[config.mk]
export PLATFORM = asap7
export DESIGN_NAME = scoreboard_hazard_unit
export DESIGN_NICKNAME = d
export VERILOG_FILES = /design/src/rtl/scoreboard_hazard_unit.sv
export SDC_FILE = /design/constraint.sdc
export NUM_CORES = 1
export LEC_CHECK = 0
export ABC_AREA = 1
export BUFFER_PORTS_ARGS = -buffer_cell BUFx3_ASAP7_75t_R
export CORE_UTILIZATION = 50
export CORNER = BC
export CTS_BUF_LIST = BUFx2_ASAP7_75t_R
export DETAILED_ROUTE_END_ITERATION = 10
export PLACE_DENSITY_LB_ADDON = 0.25
export SYNTH_ARGS = -nofsm -noshare
export SYNTH_HDL_FRONTEND = slang
export SYNTH_SLANG_ARGS = --single-unit
[constraint.sdc]
# times in ps, capacitances in fF
create_clock -name clk -period 1760 [get_ports clk]
set_input_delay 0 -clock clk [delete_from_list [all_inputs] [get_ports clk]]
set_output_delay 0 -clock clk [all_outputs]
set_load 5 [all_outputs]
[src/rtl/scoreboard_hazard_unit.sv]
// -----------------------------------------------------------------------------
// scoreboard_hazard_unit
//
// Register scoreboard for the RV64I pipeline. Replaces fixed E/M/W compare
// based hazard detection so variable-latency units (load, mul/div) can retire
// out of order on NUM_WB independent write-back ports.
//
// A bitmap records every architectural register that has an issued but not
// yet completed writer. Decode is stalled on RAW, WAW or capacity hazards,
// and a source operand being written back in the current cycle is bypassed
// from that write-back port instead of stalling.
//
// Ports:
//   clk          rising-edge clock
//   rst          synchronous, active-low reset
//   issue_valid  decode stage holds a valid instruction
//   flush        squash the decode-stage instruction this cycle
//   rs1_use/rs1  source 1 read enable / index
//   rs2_use/rs2  source 2 read enable / index
//   rd_use/rd    destination write enable / index
//   wb_valid     per-port completion strobe
//   wb_rd        per-port completing register, port k = [k*REG_AW +: REG_AW]
//   stall        hold decode/fetch, issue nothing
//   issue_fire   instruction leaves decode this cycle
//   rs1_fwd_sel  0 = register file, k+1 = bypass from write-back port k
//   rs2_fwd_sel  as rs1_fwd_sel
//   busy_vec     registered pending-write bitmap (bit 0 always 0)
//   outstanding  registered count of set busy bits
//   err          sticky protocol-error flag
// -----------------------------------------------------------------------------
module scoreboard_hazard_unit #(
  parameter  int REG_AW   = 5,
  parameter  int NUM_WB   = 2,
  parameter  int MAX_OUT  = 8,
  localparam int NUM_REGS = 1 << REG_AW,
  localparam int SEL_W    = $clog2(NUM_WB + 1),
  localparam int CNT_W    = $clog2(MAX_OUT + 1)
) (
  input  logic                     clk,
  input  logic                     rst,
  input  logic                     issue_valid,
  input  logic                     flush,
  input  logic                     rs1_use,
  input  logic [REG_AW-1:0]        rs1,
  input  logic                     rs2_use,
  input  logic [REG_AW-1:0]        rs2,
  input  logic                     rd_use,
  input  logic [REG_AW-1:0]        rd,
  input  logic [NUM_WB-1:0]        wb_valid,
  input  logic [NUM_WB*REG_AW-1:0] wb_rd,
  output logic                     stall,
  output logic                     issue_fire,
  output logic [SEL_W-1:0]         rs1_fwd_sel,
  output logic [SEL_W-1:0]         rs2_fwd_sel,
  output logic [NUM_REGS-1:0]      busy_vec,
  output logic [CNT_W-1:0]         outstanding,
  output logic                     err
);

  // ---------------------------------------------------------------------------
  // Helpers
  // ---------------------------------------------------------------------------
  function automatic int unsigned popcount(input logic [NUM_REGS-1:0] v);
    int unsigned c;
    c = 0;
    for (int i = 0; i < NUM_REGS; i++) begin
      if (v[i]) c++;
    end
    return c;
  endfunction

  // Lowest-numbered write-back port completing rs wins the bypass.
  function automatic logic [SEL_W-1:0] fwd_pick(
    input logic                     use_i,
    input logic [REG_AW-1:0]        rs,
    input logic [NUM_WB-1:0]        vld,
    input logic [NUM_WB*REG_AW-1:0] rds
  );
    logic [SEL_W-1:0] sel;
    sel = '0;
    if (use_i && (rs != '0)) begin
      for (int k = NUM_WB - 1; k >= 0; k--) begin
        if (vld[k] && (rds[k*REG_AW +: REG_AW] == rs)) sel = SEL_W'(k + 1);
      end
    end
    return sel;
  endfunction

  // ---------------------------------------------------------------------------
  // State
  // ---------------------------------------------------------------------------
  logic [NUM_REGS-1:0] busy_q, busy_d;
  logic [CNT_W-1:0]    outstanding_q, outstanding_d;
  logic                err_q, err_d;

  logic [NUM_REGS-1:0] clr;
  logic [NUM_REGS-1:0] eff_busy;
  logic [NUM_REGS-1:0] set_v;
  logic                err_evt;
  logic                rs1_haz, rs2_haz, waw_haz, cap_haz;
  int                  remain;

  // ---------------------------------------------------------------------------
  // Completion decode: registers retiring this cycle (x0 never tracked)
  // ---------------------------------------------------------------------------
  always_comb begin
    clr = '0;
    for (int k = 0; k < NUM_WB; k++) begin
      if (wb_valid[k] && (wb_rd[k*REG_AW +: REG_AW] != '0)) begin
        clr[wb_rd[k*REG_AW +: REG_AW]] = 1'b1;
      end
    end
  end

  // A register completing this cycle no longer blocks a reader or writer.
  assign eff_busy = busy_q & ~clr;

  // Protocol checks: completion of an idle register, or two ports retiring
  // the same register in one cycle.
  always_comb begin
    err_evt = 1'b0;
    for (int k = 0; k < NUM_WB; k++) begin
      if (wb_valid[k] && (wb_rd[k*REG_AW +: REG_AW] != '0)) begin
        if (!busy_q[wb_rd[k*REG_AW +: REG_AW]]) err_evt = 1'b1;
        for (int j = 0; j < k; j++) begin
          if (wb_valid[j] &&
              (wb_rd[j*REG_AW +: REG_AW] == wb_rd[k*REG_AW +: REG_AW])) begin
            err_evt = 1'b1;
          end
        end
      end
    end
  end

  // ---------------------------------------------------------------------------
  // Hazard evaluation and issue gating
  // ---------------------------------------------------------------------------
  always_comb begin
    // Writers that will still be in flight after this cycle's completions.
    // Only retirements of genuinely busy registers free a slot, so a stray
    // completion cannot push the in-flight count past MAX_OUT.
    remain  = int'(outstanding_q) - int'(popcount(busy_q & clr));

    rs1_haz = rs1_use && (rs1 != '0) && eff_busy[rs1];
    rs2_haz = rs2_use && (rs2 != '0) && eff_busy[rs2];
    waw_haz = rd_use  && (rd  != '0) && eff_busy[rd];
    cap_haz = rd_use  && (rd  != '0) && (remain == MAX_OUT);

    stall      = issue_valid && !flush &&
                 (rs1_haz || rs2_haz || waw_haz || cap_haz);
    issue_fire = issue_valid && !flush && !stall;
  end

  assign rs1_fwd_sel = fwd_pick(rs1_use, rs1, wb_valid, wb_rd);
  assign rs2_fwd_sel = fwd_pick(rs2_use, rs2, wb_valid, wb_rd);

  // ---------------------------------------------------------------------------
  // Next-state: clear retiring registers, then set the newly issued rd so a
  // same-cycle retire/reissue of one register leaves it busy.
  // ---------------------------------------------------------------------------
  always_comb begin
    set_v = '0;
    if (issue_fire && rd_use && (rd != '0)) set_v[rd] = 1'b1;

    busy_d        = (busy_q & ~clr) | set_v;
    busy_d[0]     = 1'b0;
    outstanding_d = CNT_W'(popcount(busy_d));
    err_d         = err_q | err_evt;
  end

  // ---------------------------------------------------------------------------
  // State register
  // ---------------------------------------------------------------------------
  always_ff @(posedge clk) begin
    if (!rst) begin
      busy_q        <= '0;
      outstanding_q <= '0;
      err_q         <= 1'b0;
    end else begin
      busy_q        <= busy_d;
      outstanding_q <= outstanding_d;
      err_q         <= err_d;
    end
  end

  assign busy_vec    = busy_q;
  assign outstanding = outstanding_q;
  assign err         = err_q;

endmodule
==> results of run 1 <==
==> worst paths after layout <==
| kind | to | slack [ps] | from | cells after the start |
|---|---|---|---|---|
| min | busy_vec[23] | 8 | rd[3] | 4 |
| max reg2reg | outstanding[3] | 59 | busy_vec[3] | 83 |
| min reg2reg | err | 62 | err | 3 |
| max | outstanding[3] | 59 | busy_vec[3] | 83 |
==> per-layer routing <==
layer | global-route usage | share of wire
M2 | 0.263 | 0.35
M3 | 0.243 | 0.51
M4 | 0.0186 | 0.10
M5 | 0.0231 | 0.026
M6 | 0 | 0
M7 | 0.00205 | 0.0017
==> flip-flops by register name, summed over array words and instances (netlist names) <==
name and flops:
outstanding 4, busy_vec 31, err 1
==> worst register-to-register path: cells and delay by family, from the launching register on <==
kind            cells  stage delay [ps]
compound gates     22              366
fa+ha+maj          12              447
simple gates       26              393
flops               1               45
buf+inv            15              242
xor+xnor            8              201
==> cell type report <==
| type | count | area (µm²) |
|---|---|---|
| fillers | 1421 | 105 |
| inverters | 185 | 8.91 |
| repair buffers | 136 | 11.9 |
| flip-flops and latches | 36 | 10.5 |
| clock buffers | 5 | 0.365 |
| well taps | 114 | 3.32 |
| clock inverters | 3 | 0.175 |
| multi-input cells | 880 | 98.7 |
| tie cells | 1 | 0.0437 |
==> power groups by stage <==
stage | clock, mW | sequential (mW) | combinational, mW
2_1_floorplan | 0 | 0.0322 | 0.0309
3_3_place_gp | 0 | 0.0323 | 0.0355
3_5_place_dp | 0 | 0.0323 | 0.0355
4_1_cts | 0.0155 | 0.0310 | 0.0358
5_1_grt | 0.0164 | 0.0310 | 0.0384
6_report | 0.0155 | 0.0310 | 0.0373
==> cells by family (layout without fill, tap and decap cells) <==
family,after synthesis,in the layout
xor gates and xnor gates,46,46
and+or+nand+nor,378,378
buffers and inverters,232,329
adders and majority gates,17,17
other,1,1
DFF,36,36
AOI/OAI and AO/OA,439,439
==> cells in the mapped netlist (2+ instances only) <==
| cell | number | share of area |
|---|---|---|
| AND2x2 | 74 | 0.054 |
| AND2x4 | 3 | 0.0036 |
| AND2x6 | 6 | 0.0087 |
| AND3x1 | 34 | 0.025 |
| AND4x1 | 3 | 0.0025 |
| AND5x1 | 3 | 0.0029 |
| AO21x1 | 80 | 0.058 |
| AO221x1 | 11 | 0.013 |
| AO22x1 | 38 | 0.041 |
| AO32x1 | 35 | 0.034 |
| AOI211x1 | 4 | 0.0058 |
| AOI21x1 | 111 | 0.11 |
| AOI22x1 | 2 | 0.0024 |
| BUFx2 | 34 | 0.021 |
| BUFx3 | 4 | 0.0029 |
| BUFx4f | 3 | 0.0029 |
| BUFx6f | 5 | 0.0060 |
| DFFHQNx1 | 36 | 0.087 |
| FAx1 | 16 | 0.027 |
| INVx1 | 170 | 0.062 |
| INVx2 | 7 | 0.0034 |
| INVx3 | 4 | 0.0024 |
| INVx4 | 2 | 0.0014 |
| NAND2x1 | 79 | 0.057 |
| NAND2x2 | 6 | 0.0072 |
| NAND3x1 | 19 | 0.025 |
| NOR2x1 | 110 | 0.080 |
| NOR2x2 | 8 | 0.0097 |
| NOR3x1 | 4 | 0.0053 |
| OA211x2 | 4 | 0.0039 |
| OA21x2 | 35 | 0.030 |
| OAI21x1 | 114 | 0.11 |
| OAI22x1 | 3 | 0.0036 |
| OR2x2 | 8 | 0.0058 |
| OR3x1 | 5 | 0.0036 |
| OR4x1 | 6 | 0.0051 |
| OR5x1 | 6 | 0.0058 |
| XNOR2x1 | 2 | 0.0029 |
| XNOR2x2 | 18 | 0.024 |
| XOR2x1 | 5 | 0.0072 |
| XOR2x2 | 21 | 0.028 |
==> repair_timing <==
| action | 4_1_cts | 5_1_grt |
|---|---|---|
| endpoints found under the hold margin | 21 | 0 |
| resized for setup | 0 | 9 |
| hold buffers | 3 | 0 |
| endpoints found under the setup margin | 1 | 2 |
| setup buffers | 2 | 35 |
| pin swaps | 2 | 82 |
==> metrics.txt, run 1 <==
commonest non-fill, non-tap cell in the layout=INVx1; final max-slew violation count=0; post-route minimum period=1701 ps; Worst Setup Start Kind=flop; Peak supply drop=about 270 µV; WP buf/inv=15; Via Count=10400; area share of fa/ha/maj cells after synthesis=0.0281; compound-gate portion of the synthesized area=0.411; post-synthesis sequential area ratio=0.0869; synthesis-to-layout area growth=10.8%; worst skew pair latency=40 ps; Final GP Congestion=0.676; Die Wd=17.5 µm; gr ovfl total=0; Sink Count=36; highest-delay cell along the critical path=FAx1; cell family with the largest share of critical-path delay=adder cells; RSZ-0062 raised after global routing=true; routed len/inst=2.18 µm; Switching Power=0.0322 mW; largest net degree at the start of global routing=21; Vias/cell=roughly 7.7; max_slew headroom=0.579; Cell Rows=57; Post-Layout Inst Area=134 µm²; Worst Path Required=1793 ps; clk_skew=4.07 ps; Placement Cell Area=130 µm²; clk buf depth=2; M3 wire len=1.52 mm; share of layout cells above drive strength 1=0.298; Worst Setup Path Type=reg2reg; final setup margin=just under 60 ps; crit-path max FO=7; status=completed; Simple-Gate Fraction of Synth Area=0.308; CTS tree=done; #FFs+latches synth=36; Root Buffer=BUFx2; Arrival @ worst endpoint=1733 ps; worst min path class=in2reg; Reg clk slew, reported paths=27 ps; DR pass1 iterations=4; sequential share of power=0.370; Tcrit/Tclk final=0.966; internal power=0.0515 mW; core area=239 µm²; XOR/XNOR Fraction of Synth Area=0.0619; die footprint=~310 µm²; clock power share=0.185; logic gate share of total power=0.445; final std cells w/o fill=1360; worst hold slack=roughly 7.5 ps; Fmax=slightly below 600 MHz; crit-path max cell delay=58 ps; first-pass GRT wire length=4.58 mm; Mapped Cells=1149; Syn Nets=1199; setup_tns=0 ps; max cap viols=0; Starting Density=0.507; Cell Area, Synth=121 µm²; n_diodes=0; number of port buffers=75; largest family of logic cells by synthesized area=compound AO/OA/AOI/OAI gates; I/O Pins=just under 80; final wirelength=2.96 mm; Leakage=95.9 nW; final hold violations=0; ANT nets after route=0; Final Total Pwr=roughly 0.084 mW; CTS buffer count=5; ys async rst share=0; DP HPWL=2.53 mm; Post-layout nets=about 1300; dominant synthesized flop cell=DFFHQNx1; fin util=0.561; Remaining DRCs=0; placed insts=between 1000 and 1500; Die Ht=17.5 µm; Least-Margin Pin Slew=135 ps; total track usage=0.114; DR WL M4=304 µm; number of global-route vias before repair=9357; Cell variety after synth=52; P per Cell Area=626 nW/µm²; CP Capture Type=flop; Synth Area per Inst=0.105 µm²; commonest cells after routing, fill and taps aside=INVx1 (159), BUFx3 (133), OAI21x1 (114); synth warn=1; pre-CTS WS=-46.3 ps; H-tree levels=2; DR iter-0 viols=251; final setup violation count=0; routed length on M2=1.05 mm; switch share=0.384
No activity file was read; power rests on OpenSTA's default activity.
==> run 2, diff against run 1 <==
--- a/config.mk
+++ b/config.mk
@@ -5,7 +5,7 @@
 export SDC_FILE = /design/constraint.sdc
 export NUM_CORES = 1
 export LEC_CHECK = 0
-export ABC_AREA = 1
+export ABC_AREA = 0
 export BUFFER_PORTS_ARGS = -buffer_cell BUFx3_ASAP7_75t_R
 export CORE_UTILIZATION = 50
 export CORNER = BC
==> run 2 against run 1 <==
Sequential power is essentially flat. Synthesized cell count down 12%. Sequential share of layout area grew 1.1 points. Clock skew grew 0.38 ps. Clock power up 6%. Worst setup slack gained 15 ps.
==> metrics.txt, run 2 <==
CTS buffer count=5 (unchanged); max cap viols=0 (unchanged); cell family with the largest share of critical-path delay=adder cells; commonest non-fill, non-tap cell in the layout=INVx1; synthesis-to-layout area growth=6.02%; Post-synth top cells=INVx1 (114), NAND2x1 (87), AND2x2 (67); sequential share of power=0.359 (-0.011); Vias/cell=8.59 (+12%); Peak supply drop=279 µV (+2.9%); Worst Setup Path Type=reg2reg; Fmax=593 MHz (+0.89%); P per Cell Area=739 nW/µm² (+18%); Leakage=87.5 nW (-8.8%); Post-layout nets=1101 (-15%); Final GP Congestion=0.654 (-3.2%); filler instances=1257 (-12%); die footprint=286 µm² (-7.3%); final wirelength=3.13 mm (+5.8%); worst min path class=in2reg; total track usage=0.129 (+0.0154); Least-Margin Pin Slew=115 ps (-20.0 ps); switch share=0.386 (+0.00153); max reg flops=31 (unchanged); core area=217 µm² (-9.2%); number of global-route vias before repair=8621 (-7.9%); Tcrit/Tclk final=0.958 (-0.00853); Cell Area, Synth=111 µm² (-8.2%); crit-path max FO=12 (+5); M3 Usage GRT=0.257 (+0.0133); dominant synthesized flop cell=DFFHQNx1; clk_skew=4.45 ps (+0.382 ps); Worst Setup Start Kind=flop; n_diodes=0 (unchanged); hold_buf cts=3 (unchanged); final setup violation count=0 (unchanged); gr busiest metal=M2; routed len/inst=2.70 µm (+24%); Die Ht=16.9 µm (-3.7%); status=completed; cell mode on critical path=XNOR2x2; M2 GRT Util=0.313 (+0.0499); Synth Area per Inst=0.109 µm² (+3.9%); RSZ-0062 raised after global routing=false; synth warn=1 (unchanged); Reg clk slew, reported paths=28 ps (about the same); Sink Count=36 (unchanged); DP HPWL=2.54 mm (+0.51%); Remaining DRCs=0 (unchanged); CTS resizes=0 (unchanged); DR pass1 iterations=4 (unchanged); largest net degree at the start of global routing=41 (+95%); Switching Power=0.0335 mW (+4.1%); Die Wd=16.9 µm (-3.7%); I/O Pins=77 (unchanged); first-pass GRT wire length=4.65 mm (+1.6%); internal power=0.0533 mW (+3.5%); share of layout cells above drive strength 1=0.385 (+0.0872); H-tree levels=2 (unchanged); Syn Nets=1065 (-11%); DR iter-0 viols=315 (+25%); worst skew pair latency=41 ps (about the same); Yosys top cell area share=0.0946 (-0.0154); highest-delay cell along the critical path=FAx1; Final Total Pwr=0.0869 mW (+3.7%); setup_tns=0 ps (unchanged); commonest cells after routing, fill and taps aside=INVx1 (114), NAND2x1 (87), BUFx3 (83); post-CTS setup repair buffer count=0 (-2); final hold violations=0 (unchanged); Starting Density=0.513 (+0.00583); Via Count=9968 (-4.2%); #FFs+latches synth=36 (unchanged); CTS tree=done; logic gate share of total power=0.451 (+0.006); CP Capture Type=flop; Mapped Cells=1015 (-12%); Root Buffer=BUFx2; WP buf/inv=12 (-3); Cell variety after synth=47 (-9.6%); Arrival @ worst endpoint=1726 ps (-7 ps); final max-slew violation count=0 (unchanged); post-synthesis sequential area ratio=0.0946 (+0.00774); ANT nets after route=0 (unchanged); Cell Rows=54 (-5.3%); gr ovfl total=0 (unchanged); Worst Path Required=1800 ps (+8 ps); grt M4 use=0.0306 (+0.0120); most instantiated library cell after synthesis=INVx1; number of port buffers=75 (unchanged); ys async rst share=0 (unchanged); clock power share=0.190 (+0.005); post-route minimum period=1686 ps (-15.0 ps); Synth area leader=DFFHQNx1; crit-path max cell delay=74 ps (+15 ps); max_slew headroom=0.642 (+0.0624); clk buf depth=2 (unchanged); Synth area leaders=DFFHQNx1 (9.5%), XNOR2x2 (9.1%), NAND2x1 (6.9%)
[run 2: path summary, 6_finish.rpt]
kind,from,endpoint,slack [ps],cells past startpoint
min reg2reg,err,err,63,3
min,rd_use,busy_vec[3],3,4
max reg2reg,busy_vec[3],outstanding[3],74,58
max,busy_vec[3],outstanding[3],74,58
[run 2: kinds of logic (layout without fill, tap and decap cells)]
family | count (synthesis) | after routing | synth area share
adder cells (fa/ha/maj) | 26 | 26 | 0.0413
AO/OA/AOI/OAI | 269 | 269 | 0.284
flip-flops | 36 | 36 | 0.0946
XOR/XNOR | 89 | 89 | 0.130
buffers and inverters | 171 | 208 | 0.0857
other | 1 | 1 | 0.000394
AND/OR/NAND/NOR | 423 | 423 | 0.364
[run 2: through the flow]
stage	hold slack [ps]	std cells	worst slack, ps	utilization	area [µm²]
2_1_floorplan	22.6	1015	108	-	111
3_3_place_gp	36.5	1149	67.6	0.540	117
3_5_place_dp	36.1	1149	43.2	0.540	117
4_1_cts	0.374	1160	79.3	0.543	118
5_1_grt	1.75	1160	10.6	0.543	118
6_report	2.53	1160	74.1	0.543	118
[run 2: cell type report]
cell class                      count  area, µm²  area share
Clock buffer                        7      0.510     0.00434
Clock inverter                      1     0.0583    0.000496
Inverter                          114       4.99      0.0424
Multi-Input combinational cell    807       90.9       0.773
Sequential cell                    36       10.5      0.0892
Tap cell                          108       3.15      0.0268
Tie cell                            1     0.0437    0.000372
Timing Repair Buffer               86       7.48      0.0636
[run 2: power by group through the flow]
stage | combinational, mW | sequential [mW] | clock [mW]
3_5_place_dp | 0.0384 | 0.0324 | 0
2_1_floorplan | 0.0329 | 0.0324 | 0
6_report | 0.0392 | 0.0312 | 0.0165
3_3_place_gp | 0.0383 | 0.0324 | 0
4_1_cts | 0.0386 | 0.0312 | 0.0165
5_1_grt | 0.0402 | 0.0312 | 0.0173
[run 2: tightest hold or removal path: cells and delay by family]
| family | cells | cell delay, ps |
|---|---|---|
| simple gates | 2 | 28 |
| compound gates | 1 | 14 |
| buf+inv | 1 | 13 |
[run 2: layer usage]
metal	vias to the layer above	share of wire	routed length (µm)
M3	899	0.48	1490
M2	5363	0.36	1120
M1	3613	-	-
M7	-	0	0
M5	0	0.026	82
M4	93	0.14	437
M6	0	0	0
==> run 3, diff against run 2 <==
--- a/config.mk
+++ b/config.mk
@@ -6,7 +6,7 @@
 export NUM_CORES = 1
 export LEC_CHECK = 0
 export ABC_AREA = 0
-export BUFFER_PORTS_ARGS = -buffer_cell BUFx3_ASAP7_75t_R
+export BUFFER_PORTS_ARGS = -buffer_cell BUFx2_ASAP7_75t_R
 export CORE_UTILIZATION = 50
 export CORNER = BC
 export CTS_BUF_LIST = BUFx2_ASAP7_75t_R
==> run 3 against run 2 <==
Final cell count rose by 0.60%. Critical path depth increased by 4. Sequential share of layout area barely moved. Register-to-register slack worse by 3 ps.
==> metrics.txt, run 3 (synthesis results as in run 2) <==
I/O Pins=77 (unchanged); crit-path max FO=12 (unchanged); final std cells w/o fill=1167 (+0.60%); Reg-to-Reg End=outstanding[3]; final hold violations=0 (unchanged); sequential share of power=0.358 (about the same); DR pass1 iterations=4 (unchanged); Worst Setup Path Type=in2reg; crit path capture=outstanding[3]; worst r2r src=busy_vec[3]; clk buf depth=2 (unchanged); crit path from=wb_valid[0]; Root Buffer=BUFx2; Leakage=85.9 nW (-1.8%); routed len/inst=2.71 µm (+0.35%); Least-Margin Pin Slew=120 ps (+5.79 ps); Placement Cell Area=116 µm² (-0.41%); core area=217 µm² (unchanged); H-tree levels=2 (unchanged); Worst R2R Path Depth=58 (unchanged); DP HPWL=2.55 mm (+0.62%); max_slew headroom=0.624 (-0.0181); gr ovfl total=0 (unchanged); Worst Path Required=1801 ps (about the same); internal power=0.0530 mW (-0.57%); Final Total Pwr=0.0871 mW (+0.16%); Vias/cell=8.61 (+0.23%); status=completed; DR iter-0 viols=285 (-9.5%); Fmax=592 MHz (-0.26%); clk_skew=4.44 ps (-0.00808 ps); final wirelength=3.16 mm (+0.96%); max cap viols=0 (unchanged); Arrival @ worst endpoint=1732 ps (+6 ps); switch share=0.390 (+0.00451); total track usage=0.130 (+0.000816); logic gate share of total power=0.448 (-0.003); placed insts=1156 (+0.61%); number of port buffers=75 (unchanged); die footprint=286 µm² (unchanged); M3 wire len=1.52 mm (+1.9%); Peak supply drop=343 µV (+23%); Die Ht=16.9 µm (unchanged); commonest cells after routing, fill and taps aside=INVx1 (114), NAND2x1 (87), BUFx2 (83); Worst Setup Start Kind=primary input; CTS resizes=0 (unchanged); RSZ-0062 raised after global routing=false; Remaining DRCs=0 (unchanged); Post-Layout Inst Area=117 µm² (-0.38%); CTS buffer count=5 (unchanged); top layer in use=M5; Post-layout nets=1108 (+0.64%); routed length on M2=1.13 mm (+0.71%); DR WL M4=427 µm (-2.3%); Switching Power=0.0340 mW (+1.3%); n_diodes=0 (unchanged); final max-slew violation count=0 (unchanged); final setup violation count=0 (unchanged); FF-to-FF setup slack=71 ps (-3 ps); largest net degree at the start of global routing=29 (-29%); share of layout cells above drive strength 1=0.389 (+0.00407); commonest non-fill, non-tap cell in the layout=INVx1; Tcrit/Tclk final=0.960 (+0.00253); worst min path class=in2reg; post-route minimum period=1690 ps (+4.45 ps); highest-delay cell along the critical path=FAx1; max reg flops=31 (unchanged); P per Cell Area=743 nW/µm² (+0.55%); ANT nets after route=0 (unchanged); Via Count=10100 (+0.83%); clock power share=0.193 (+0.003); worst skew pair latency=41 ps (about the same); CP Capture Type=flop; Cell Rows=54 (unchanged); crit-path max cell delay=68 ps (-6 ps); Final GP Congestion=0.666 (+1.9%); Die Wd=16.9 µm (unchanged); Sink Count=36 (unchanged); first-pass GRT wire length=4.66 mm (+0.13%); number of global-route vias before repair=8491 (-1.5%); Starting Density=0.513 (unchanged); Reg clk slew, reported paths=29 ps (about the same); synthesis-to-layout area growth=5.61%; CTS tree=done; setup_tns=0 ps (unchanged)
[run 3: changes by cell type in the layout (fill, tap and decap cells not counted), sizes merged]
cell  delta
BUF      +7
[run 3: routing by layer]
metal / up-vias / global-route usage
M5: 0 / 0.0253
M4: 93 / 0.0334
M3: 903 / 0.263
M2: 5427 / 0.309
M7: - / 0
M6: 0 / 0
M1: 3628 / -
[run 3: power groups by stage]
stage | registers [mW] | clock network [mW] | logic, mW
2_1_floorplan | 0.0324 | 0 | 0.0329
3_3_place_gp | 0.0324 | 0 | 0.0380
3_5_place_dp | 0.0324 | 0 | 0.0380
4_1_cts | 0.0312 | 0.0167 | 0.0381
5_1_grt | 0.0312 | 0.0176 | 0.0400
6_report | 0.0312 | 0.0168 | 0.0390
[run 3: cell type report]
type	count	area, µm²
flip-flops and latches	36	10.5
clock buffers	7	0.510
fillers	1233	99.3
tie cells	1	0.0437
multi-input cells	807	90.9
clock inverters	1	0.0583
inverters	114	4.99
repair buffers	93	7.03
well taps	108	3.15
[run 3: worst min path at each step]
stage	startpoint	to	slack, ps	cells past startpoint
after detailed placement	wb_valid[0]	err	38	3
after CTS	rst	err	3	2
final	rst	busy_vec[19]	3	2
after global placement	wb_valid[0]	err	38	3
after floorplan	rst	busy_vec[19]	23	2
after global routing	rst	busy_vec[19]	4	2
[run 3: stage by stage]
step           hold slack [ps]  worst slack [ps]   util
2_1_floorplan             22.6               108      -
3_3_place_gp              38.1              39.0  0.538
3_5_place_dp              37.6              19.8  0.538
4_1_cts                   2.69              54.7  0.540
5_1_grt                   3.87              10.3  0.541
6_report                  3.49              69.7  0.541
[run 3: worst max-delay path: cells and delay by family]
family	cells	cell delay [ps]
XOR/XNOR	15	415
adder cells (fa/ha/maj)	12	510
AND/OR/NAND/NOR	12	310
AO/OA/AOI/OAI	13	305
buffers and inverters	10	169
[run 3: what timing repair did]
item,4_1_cts,5_1_grt
endpoints found under the setup margin,0,1
hold buffers,1,0
setup buffers,0,2
hold endpoints to repair,1,0
